<file path="config.mk">
export PLATFORM = asap7
export DESIGN_NAME = fetch_unit
export DESIGN_NICKNAME = d
export VERILOG_FILES = /design/src/rtl/fetch_unit.sv
export SDC_FILE = /design/constraint.sdc
export NUM_CORES = 1
export LEC_CHECK = 0
export ABC_AREA = 1
export BUFFER_PORTS_ARGS = -buffer_cell BUFx2_ASAP7_75t_R
export CAP_MARGIN = 20
export CORE_MARGIN = 0.5
export CORE_UTILIZATION = 40
export CORNER = BC
export CTS_BUF_LIST = BUFx2_ASAP7_75t_R BUFx4_ASAP7_75t_R BUFx8_ASAP7_75t_R
export DETAILED_ROUTE_END_ITERATION = 8
export PLACE_DENSITY_LB_ADDON = 0.2
export SYNTH_ARGS = -nofsm -noshare
export SYNTH_HDL_FRONTEND = slang
export SYNTH_SLANG_ARGS = --single-unit
</file>
<file path="constraint.sdc">
# times in ps, capacitances in fF
create_clock -name clk -period 1460 [get_ports clk]
set_input_delay 365 -clock clk [delete_from_list [all_inputs] [get_ports clk]]
set_output_delay 365 -clock clk [all_outputs]
set_load 5 [all_outputs]
</file>
<file path="src/rtl/fetch_unit.sv">
`default_nettype none
// ============================================================================
// Module   : fetch_unit
// Purpose  : Instruction fetch stage. Owns the PC, issues one outstanding
//            word read to instruction memory at a time, and buffers returned
//            words in a prefetch FIFO that the decoder drains. A taken branch
//            flushes the FIFO and redirects the PC.
//            Optional macro FETCH_PERF_EN adds push/flush counters.
// Revision : 1.0 - initial release
// ============================================================================
module fetch_unit #(
    parameter int                INSTR_W  = 49,
    parameter int                ADDR_W   = 32,
    parameter int                DEPTH    = 2,
    parameter logic [ADDR_W-1:0] RESET_PC = '0
) (
    input  logic               clk,
    input  logic               rst,
    output logic               imem_req,
    output logic [ADDR_W-1:0]  imem_addr,
    input  logic               imem_gnt,
    input  logic               imem_rvalid,
    input  logic [INSTR_W-1:0] imem_rdata,
    output logic [INSTR_W-1:0] instr,
    output logic [ADDR_W-1:0]  instr_pc,
    output logic               instr_valid,
    input  logic               instr_ready,
    input  logic               branch_taken,
    input  logic [ADDR_W-1:0]  branch_target
`ifdef FETCH_PERF_EN
    ,
    output logic [31:0]        perf_fetched,
    output logic [31:0]        perf_flushed
`endif
);

    localparam int             PTR_W    = $clog2(DEPTH);
    localparam int             CNT_W    = $clog2(DEPTH + 1);
    localparam logic [CNT_W-1:0] FULL_CNT = CNT_W'(DEPTH);

    typedef enum logic [1:0] {
        S_IDLE  = 2'd0,
        S_REQ   = 2'd1,
        S_WAIT  = 2'd2,
        S_DRAIN = 2'd3
    } state_t;

    state_t              state, state_nxt;
    logic [ADDR_W-1:0]   pc, pc_nxt;
    logic [ADDR_W-1:0]   fetch_addr;

    logic [INSTR_W-1:0]  data_q [DEPTH];
    logic [ADDR_W-1:0]   addr_q [DEPTH];
    logic [PTR_W-1:0]    rd_ptr, wr_ptr;
    logic [CNT_W-1:0]    count;

    logic                push, pop, in_flight;

    assign imem_req    = (state == S_REQ);
    assign imem_addr   = pc;
    assign instr_valid = (count != '0);
    assign instr       = data_q[rd_ptr];
    assign instr_pc    = addr_q[rd_ptr];

    assign pop  = instr_valid && instr_ready;
    assign push = (state == S_WAIT) && imem_rvalid && !branch_taken;

    // A response will still be owed by memory after this edge; a branch
    // must then park in DRAIN to swallow it.
    assign in_flight = ((state == S_REQ) && imem_gnt) ||
                       (((state == S_WAIT) || (state == S_DRAIN)) && !imem_rvalid);

    always_comb begin
        state_nxt = state;
        pc_nxt    = pc;
        case (state)
            S_IDLE:  if (count < FULL_CNT) state_nxt = S_REQ;
            S_REQ: begin
                if (imem_gnt) begin
                    pc_nxt    = pc + ADDR_W'(1);
                    state_nxt = S_WAIT;
                end
            end
            S_WAIT:  if (imem_rvalid) state_nxt = S_IDLE;
            S_DRAIN: if (imem_rvalid) state_nxt = S_IDLE;
            default: state_nxt = S_IDLE;
        endcase
        if (branch_taken) begin
            pc_nxt    = branch_target;
            state_nxt = in_flight ? S_DRAIN : S_IDLE;
        end
    end

    always_ff @(posedge clk or posedge rst) begin
        if (rst) begin
            state      <= S_IDLE;
            pc         <= RESET_PC;
            fetch_addr <= '0;
        end else begin
            state <= state_nxt;
            pc    <= pc_nxt;
            if ((state == S_REQ) && imem_gnt) fetch_addr <= pc;
        end
    end

    always_ff @(posedge clk or posedge rst) begin
        if (rst) begin
            rd_ptr <= '0;
            wr_ptr <= '0;
            count  <= '0;
            for (int i = 0; i < DEPTH; i++) begin
                data_q[i] <= '0;
                addr_q[i] <= '0;
            end
        end else if (branch_taken) begin
            rd_ptr <= '0;
            wr_ptr <= '0;
            count  <= '0;
        end else begin
            if (push) begin
                data_q[wr_ptr] <= imem_rdata;
                addr_q[wr_ptr] <= fetch_addr;
                wr_ptr         <= wr_ptr + PTR_W'(1);
            end
            if (pop) rd_ptr <= rd_ptr + PTR_W'(1);
            case ({push, pop})
                2'b10:   count <= count + CNT_W'(1);
                2'b01:   count <= count - CNT_W'(1);
                default: count <= count;
            endcase
        end
    end

`ifdef FETCH_PERF_EN
    always_ff @(posedge clk or posedge rst) begin
        if (rst) begin
            perf_fetched <= '0;
            perf_flushed <= '0;
        end else begin
            if (push)         perf_fetched <= perf_fetched + 32'd1;
            if (branch_taken) perf_flushed <= perf_flushed + 32'd1;
        end
    end
`endif

endmodule
`default_nettype wire

</file>
After elaboration in Yosys (flattened, before gate mapping)
Index checks and enable logic that the tools add are counted.

Input port bits: 87. Bits in registers: 232.

Reduce and logical (&&, ||, !) cells: 21. Eq/ne operators: 8. Bitwise operators: 3. Order comparisons: 4. $add $sub $neg: 5. Multiplexer cells: 27.

Operators with widths (count): 32-bit two-way mux (7); 49-bit two-way mux (4); 98-bit bitwise mux (1); 64-bit bitwise mux (1); 49-bit demux with 1-bit select (1); 32-bit by 1-bit adder with 32-bit output (second input constant) (1); 32-bit demux with 1-bit select (1); 2-bit two-way mux (6); 2-bit nonzero test (5); 2-bit == test (second input constant) (3); 1-bit logical AND (6); 3-bit by 1-bit inequality test with 1-bit output (second input constant) (2); 2-bit case mux with 3 select lines (1); 2-bit by 1-bit == test with 1-bit output (second input constant) (2); 2-bit >= comparator (second input constant) (2); 1-bit two-way mux (4); 1-bit NOT with 2-bit output (2); 2-bit case mux with 2 select lines (1); 2-bit AND reduction (2); 3-bit inequality test (second input constant) (1); 3-bit AND reduction (1); 3-bit nonzero test (1); 1-bit adder (second input constant) (2); 2-bit by 1-bit adder with 2-bit output (second input constant) (1); other kinds (8) (10).

Logic depth before layout (Yosys ltp)
Gate-level depths: netlist of the first run.

Depth in word-level cells: 6. Gate-level depth with buffers: 8. Gate-level depth less buffers: 7.

Worst setup path before layout of the first run
OpenSTA, ideal clock, no wires.

Kind: register to output. Start point: reg rd_ptr. End point: out instr[10]. Data required time: 1095.0 ps. Arrival time: 131.5 ps. Setup slack: 963.5 ps. Buffers on the path: 2. Cell stages (with the launch flop): 5. Path through: DFFASRHQNx1 BUFx2 BUFx2 NOR2x1 AO21x1.

Word-level cells in the longest chain between the ends: 4.

Ends and longest elaborated chain: start, declared (RTL line 54) `logic [PTR_W-1:0] rd_ptr, wr_ptr;`; start signal, assigned (RTL line 125) `if (pop) rd_ptr <= rd_ptr + PTR_W'(1);`; 1-bit NOT with 2-bit output (implied by the code) (RTL line 62) `assign instr = data_q[rd_ptr];`; 49-bit two-way mux (implied by the code) (3 in a row) (RTL line 62); end, declared (RTL line 24) `output logic [INSTR_W-1:0] instr,`.

Every way passes these cells. The select of a mux whose other input is x is not followed.

Worst setup path in the final report of the first run
Start point: in branch_taken. End point: reg data_q[1] (netlist bit).

Word-level cells in the longest chain between the ends: 3. Elaborated cells on any way between the ends: 4.

Ends and longest elaborated chain: start, declared (RTL line 28) `input logic branch_taken,`; 1-bit zero test (RTL line 66) `assign push = (state == S_WAIT) && imem_rvalid && !branch_taken;`; 1-bit logical AND (RTL line 66); 2-bit AND reduction (no source line) (*); end signal, assigned by index (RTL line 121) `data_q[wr_ptr] <= imem_rdata;`; end, declared (RTL line 52) `logic [INSTR_W-1:0] data_q [DEPTH];`.

Every way passes the cells marked *; elsewhere a longest branch is shown, timed or not. A chain may end at the register's enable or synchronous reset.

==> results.ini, run 1 <==
[status]
status = complete, but fails checks
violations = slew limit

[global_routing]
grt-ovfl-total = 0
grtUsageTotal = 0.0929
grtUsagem3 = 0.186
grt_max_degree = 99
use_m2 = 0.233
m4_usage = 0.0215
grt_busiest_layer = M2
grt_pass1_vias = 10900
grt_pass1_wl_um = 5860

[timing]
skew_ps = 5.72
max_clock_freq_ghz = 1.30
final_max_slew_viol_count = 16
layout_min_cycle_time_ps = 767
slew_headroom = -0.0279
tns_ps = 0
worst_pin_slew_ps = 329
grt_setup_unrepaired = no
finalCritPeriodShare = 0.526
hold_viol = 0
setup_viol = 0

[setup_path]
worstSetupPathType = in2reg
path_max_fanout = 96
cp-startpoint = branch_taken
endpoint_kind = flop
regToRegStartpoint = state[0]
slowest_delay_ps = 119
crit_family = simple AND/OR/NAND/NOR gates
crit_buf_inv = 2
crit_chain = BUFx2 -> NOR2x1 -> AND2x4 -> NAND2x2 -> BUFx6f -> OA21x2
cp_data_required_time_ps = 1519
crit_arrival_ps = 826
crit_slowest_cell = NAND2x2
crit_path_start_kind = input pin

[floorplanning]
rows = 77
die_h_um = 22.1
start_util = 0.407
dieArea_um2 = 488
io_pins = 202
coreArea_um2 = 437
die_w_um = 22.1

[layout]
fin_area_um2 = 208
area_growth_pct = 16.9
drive_gt1_frac = 0.214
fillers = 2337
antenna_cells = 0
fin_nets = 1721
final_cell_mix = DFFASRHQNx1 (232), TIEHIx1 (232), AO21x1 (231)

[route]
drc = 0
wl_m4_um = 326
wl_m3_um = 1830
vias = 12300
totalWireLength_um = 3780
wl_per_cell_um = 2.09
m2_length_um = 1510
drtPass1Iterations = 3
drt-initial-drc-count = 258
vias_per_cell = 6.81
detail-route-antenna-nets = 0

[min_path]
hp-start = fetch_addr[25]
hold_path_class = reg2reg

[clocking]
cts_buffer_depth = 3
clkTransAtPathRegs_ps = 12
postCtsHoldBufs = 0
clock_latency_ps = 75
cts_made_buffers = 28
clock_sinks = 232
cts_resized = 0
cts_tree = done
htreeDepth = 1
root_buffer = BUFx4
cts_setup_buffers = 0

[logic_synthesis]
netlist_area_um2 = 178
yosysSeqAreaShare = 0.494
synth_cell_types = 25
syn_area_per_cell_um2 = 0.143
netlist_instances = 1243
ys.warnings.count = 1
ys_seq_elements = 232

[pwr]
vdd_drop_max_uv = 1820
p_per_area_nw_per_um2 = 5470
leakage_nw = 96.4

[placement]
gp_congestion = 0.535
place_hpwl_um = 2580
post_dp_cell_area_um2 = 201
io_buffers = 201

[job]
cap_violations = 0

## synthesized netlist by cell type
cell type    number  area (µm²)
AND2x2           10       0.875
AND2x4            1       0.146
AND3x1           49        4.29
AO21x1          231        20.2
AO221x1           3       0.437
AOI21x1           3       0.350
AOI22x1          29        4.23
BUFx2            45        3.28
BUFx3            17        1.49
BUFx4f            3       0.350
BUFx6f           15        2.19
DFFASRHQNx1     232        87.9
INVx1           125        5.47
INVx2             4       0.233
NAND2x1         111        9.71
NAND2x2           7        1.02
NOR2x1          205        17.9
NOR2x2            4       0.583
NOR3x1            2       0.321
OA21x2           54        5.51
OAI21x1          76        8.86
OR2x2             1      0.0875
OR4x1             1       0.102
TIEHIx1           1      0.0437
XOR2x2           14        2.25
## state kept, by name, summed over array words and instances, names as in the netlist
signal,cells
wr_ptr,1
data_q,98
state,2
count,2
rd_ptr,1
imem_addr,32
fetch_addr,32
addr_q,64
## cells by family (layout without fill, tap and decap cells)
group / after synthesis / after routing / share of synthesized area
AO/OA/AOI/OAI: 396 / 396 / 0.223
AND/OR/NAND/NOR: 391 / 391 / 0.197
XOR/XNOR: 14 / 14 / 0.0126
buffers and inverters: 209 / 386 / 0.0731
other: 1 / 232 / 0.000246
flip-flops: 232 / 232 / 0.494
## metal layers
layer / part of all wire / up-vias
M2: 0.40 / 6920
M5: 0.029 / 0
M1: - / 4568
M7: 0 / -
M4: 0.086 / 137
M3: 0.48 / 659
M6: 0 / 0
## final timing paths
| kind | endpoint | depth (start not counted) | slack (ps) |
|---|---|---|---|
| setup reg to reg | data_q[1] | 6 | 1001 |
| max in group asynchronous | imem_addr[27] | 3 | 1045 |
| setup / recovery | data_q[1] | 6 | 693 |
| hold / removal | addr_q[25] | 1 | 40 |
| min in group asynchronous | addr_q[54] | 2 | 300 |
| hold reg to reg | addr_q[25] | 1 | 40 |
## layout make-up
type	count	area [µm²]	area share
clock inverters	2	0.131	0.000631
tie cells	232	10.1	0.0488
clock buffers	45	6.84	0.0329
well taps	154	4.49	0.0216
flip-flops and latches	232	87.9	0.423
inverters	129	5.73	0.0275
multi-input cells	801	76.9	0.370
repair buffers	210	15.8	0.0762
## metrics by stage
stage	total power, mW	worst slack, ps	utilization	std cells	hold slack, ps
after global placement	0.934	673	0.460	1757	42.9
after floorplan	0.835	654	-	1474	41.7
after global routing	1.18	684	0.476	1805	41.2
final	1.14	693	0.476	1805	40.4
after CTS	1.14	742	0.476	1805	39.1
after detailed placement	0.937	668	0.460	1758	42.7
## worst reg2reg max path, stage by stage (launching register included)
cell and delay (ps):
DFFASRHQNx1 51, INVx2 14, NOR2x1 16, AND2x4 43
NAND2x2 170, BUFx6f 59, OA21x2 90
## power breakdown
part	leakage (nW)	switching [mW]	internal, mW	total, mW
sequential	27.5	0.0693	0.354	0.424
combinational	63.1	0.291	0.221	0.512
clock	5.83	0.0846	0.117	0.202
(Power assumes the default switching activity.)
==> run 2: changes to the inputs <==
- clock period: 1460 -> 620 ps (I/O delays scaled with it)
==> run 2 against run 1 <==
Compared with the run above: the run now ends clean; routed wire length up 1.2%; final cell count up 0.78%; clock skew up 0.16 ps; combinational power up 130%; sequential share of layout area down 0.41 points; largest power group unchanged; highest routed layer unchanged.
==> results.ini, run 2 (synthesis gave the netlist of run 1 again) <==
[setup_path]
crit_family = flip-flops
crit_slowest_cell = DFFASRHQNx1
r2r-end = data_q[57]
crit_chain = BUFx6f -> NOR2x1 -> AO21x1 -> BUFx2
cp_data_required_time_ps = 465
crit_arrival_ps = 292
path_max_fanout = 87
regToRegStartpoint = state[1]
crit_buf_inv = 2
regToRegSetupSlack_ps = 303
slowest_delay_ps = 50
worstSetupPathType = reg2out
endpoint_kind = output port
crit_path_start_kind = flop
r2r_cells = 6

[route]
drtPass1Iterations = 4
detail-route-antenna-nets = 0
vias_per_cell = 6.69
drc = 0
drt-initial-drc-count = 259
wl_m3_um = 1850
wl_m4_um = 369
vias = 12200
m2_length_um = 1510
totalWireLength_um = 3830
wl_per_cell_um = 2.10

[clocking]
cts_buffer_depth = 3
postCtsHoldBufs = 0
htreeDepth = 1
clkTransAtPathRegs_ps = 12
root_buffer = BUFx4
cts_tree = done
cts_resized = 0
clock_latency_ps = 75
cts_made_buffers = 28
clock_sinks = 232
cts_setup_buffers = 0

[layout]
fin_cells = 1819
antenna_cells = 0
drive_gt1_frac = 0.220
largest_register = data_q
fin_nets = 1730
fillers = 2304
area_growth_pct = 18.1
seqCellArea_um2 = 87.9
multiInputGateArea_um2 = 76.9
final_cell_mix = DFFASRHQNx1 (232), TIEHIx1 (232), AO21x1 (231)
top_regs = data_q: 98 flops, addr_q: 64 flops
largest_reg_flops = 98

[timing]
setup_viol = 0
layout_min_cycle_time_ps = 447
hold_ws_ps = 39.5
setup_ws_ps = 173
worst_pin_slew_ps = 230
finalCritPeriodShare = 0.721
slew_headroom = 0.281
hold_viol = 0
max_clock_freq_ghz = 2.24
tns_ps = 0
grt_setup_unrepaired = no
skew_ps = 5.88
final_max_slew_viol_count = 0

[floorplanning]
start_util = 0.407
coreArea_um2 = 437
dieArea_um2 = 488
rows = 77
die_w_um = 22.1
io_pins = 202
die_h_um = 22.1

[global_routing]
grt_pass1_vias = 11200
grt-ovfl-total = 0
grt_max_degree = 88
grtUsageTotal = 0.0943
grt_pass1_wl_um = 5940

[min_path]
min_to = addr_q[13]
hp-start = fetch_addr[13]
hold_path_class = reg2reg
hold_path_depth = 1

[pwr]
p_per_area_nw_per_um2 = 12900
vdd_drop_max_uv = 4620
leakage_nw = 98.8

[placement]
gp_congestion = 0.533
place_hpwl_um = 2600
io_buffers = 201
dp_cells = 1767
dp_slack_ps = 211

[job]
cap_violations = 0

[status]
status = finished, final reports clean

[run 2: cell types whose count changed in the layout (fill, tap and decap cells not counted), sizes merged]
cell	delta
BUF	+15
INV	-1
[run 2: power breakdown]
group | leakage, nW | switching [mW] | total (mW) | internal [mW]
logic | 64.6 | 0.687 | 1.20 | 0.509
clock network | 6.75 | 0.205 | 0.524 | 0.319
registers | 27.5 | 0.158 | 0.992 | 0.834
[run 2: cell type report]
type                    count  area share
clock buffers              51      0.0375
clock inverters             1    0.000486
inverters                 129      0.0273
multi-input cells         801       0.366
flip-flops and latches    232       0.419
well taps                 154      0.0214
tie cells                 232      0.0483
repair buffers            219      0.0803
[run 2: worst max-delay path by stage]
stage                       startpoint            to  cells past startpoint
after floorplan                    rst     addr_q[0]                      1
after global placement    branch_taken    data_q[58]                      6
after detailed placement  branch_taken  imem_addr[4]                      6
after CTS                       rd_ptr     instr[47]                      5
after global routing            rd_ptr  instr_pc[26]                      4
final                           rd_ptr  instr_pc[25]                      4
[run 2: worst register-to-register path, stage delays in order, from the launching register on]
cell,delay [ps]
DFFASRHQNx1,51
INVx2,13
AND2x2,20
AND2x4,24
NAND2x2,92
BUFx3,58
AO21x1,44
[run 2: stage by stage]
step / total power, mW / util / area [µm²]
floorplan: 1.97 / - / 188
global placement: 2.20 / 0.462 / 202
detailed placement: 2.20 / 0.463 / 202
CTS: 2.73 / 0.481 / 210
global route: 2.81 / 0.481 / 210
finish: 2.71 / 0.481 / 210
[run 2: layer usage]
layer | track usage | vias up | share of wire
M6 | 0 | 0 | 0
M5 | 0.0181 | 0 | 0.025
M4 | 0.0226 | 127 | 0.096
M1 | - | 4591 | -
M2 | 0.231 | 6811 | 0.40
M7 | 0 | - | 0
M3 | 0.191 | 643 | 0.48
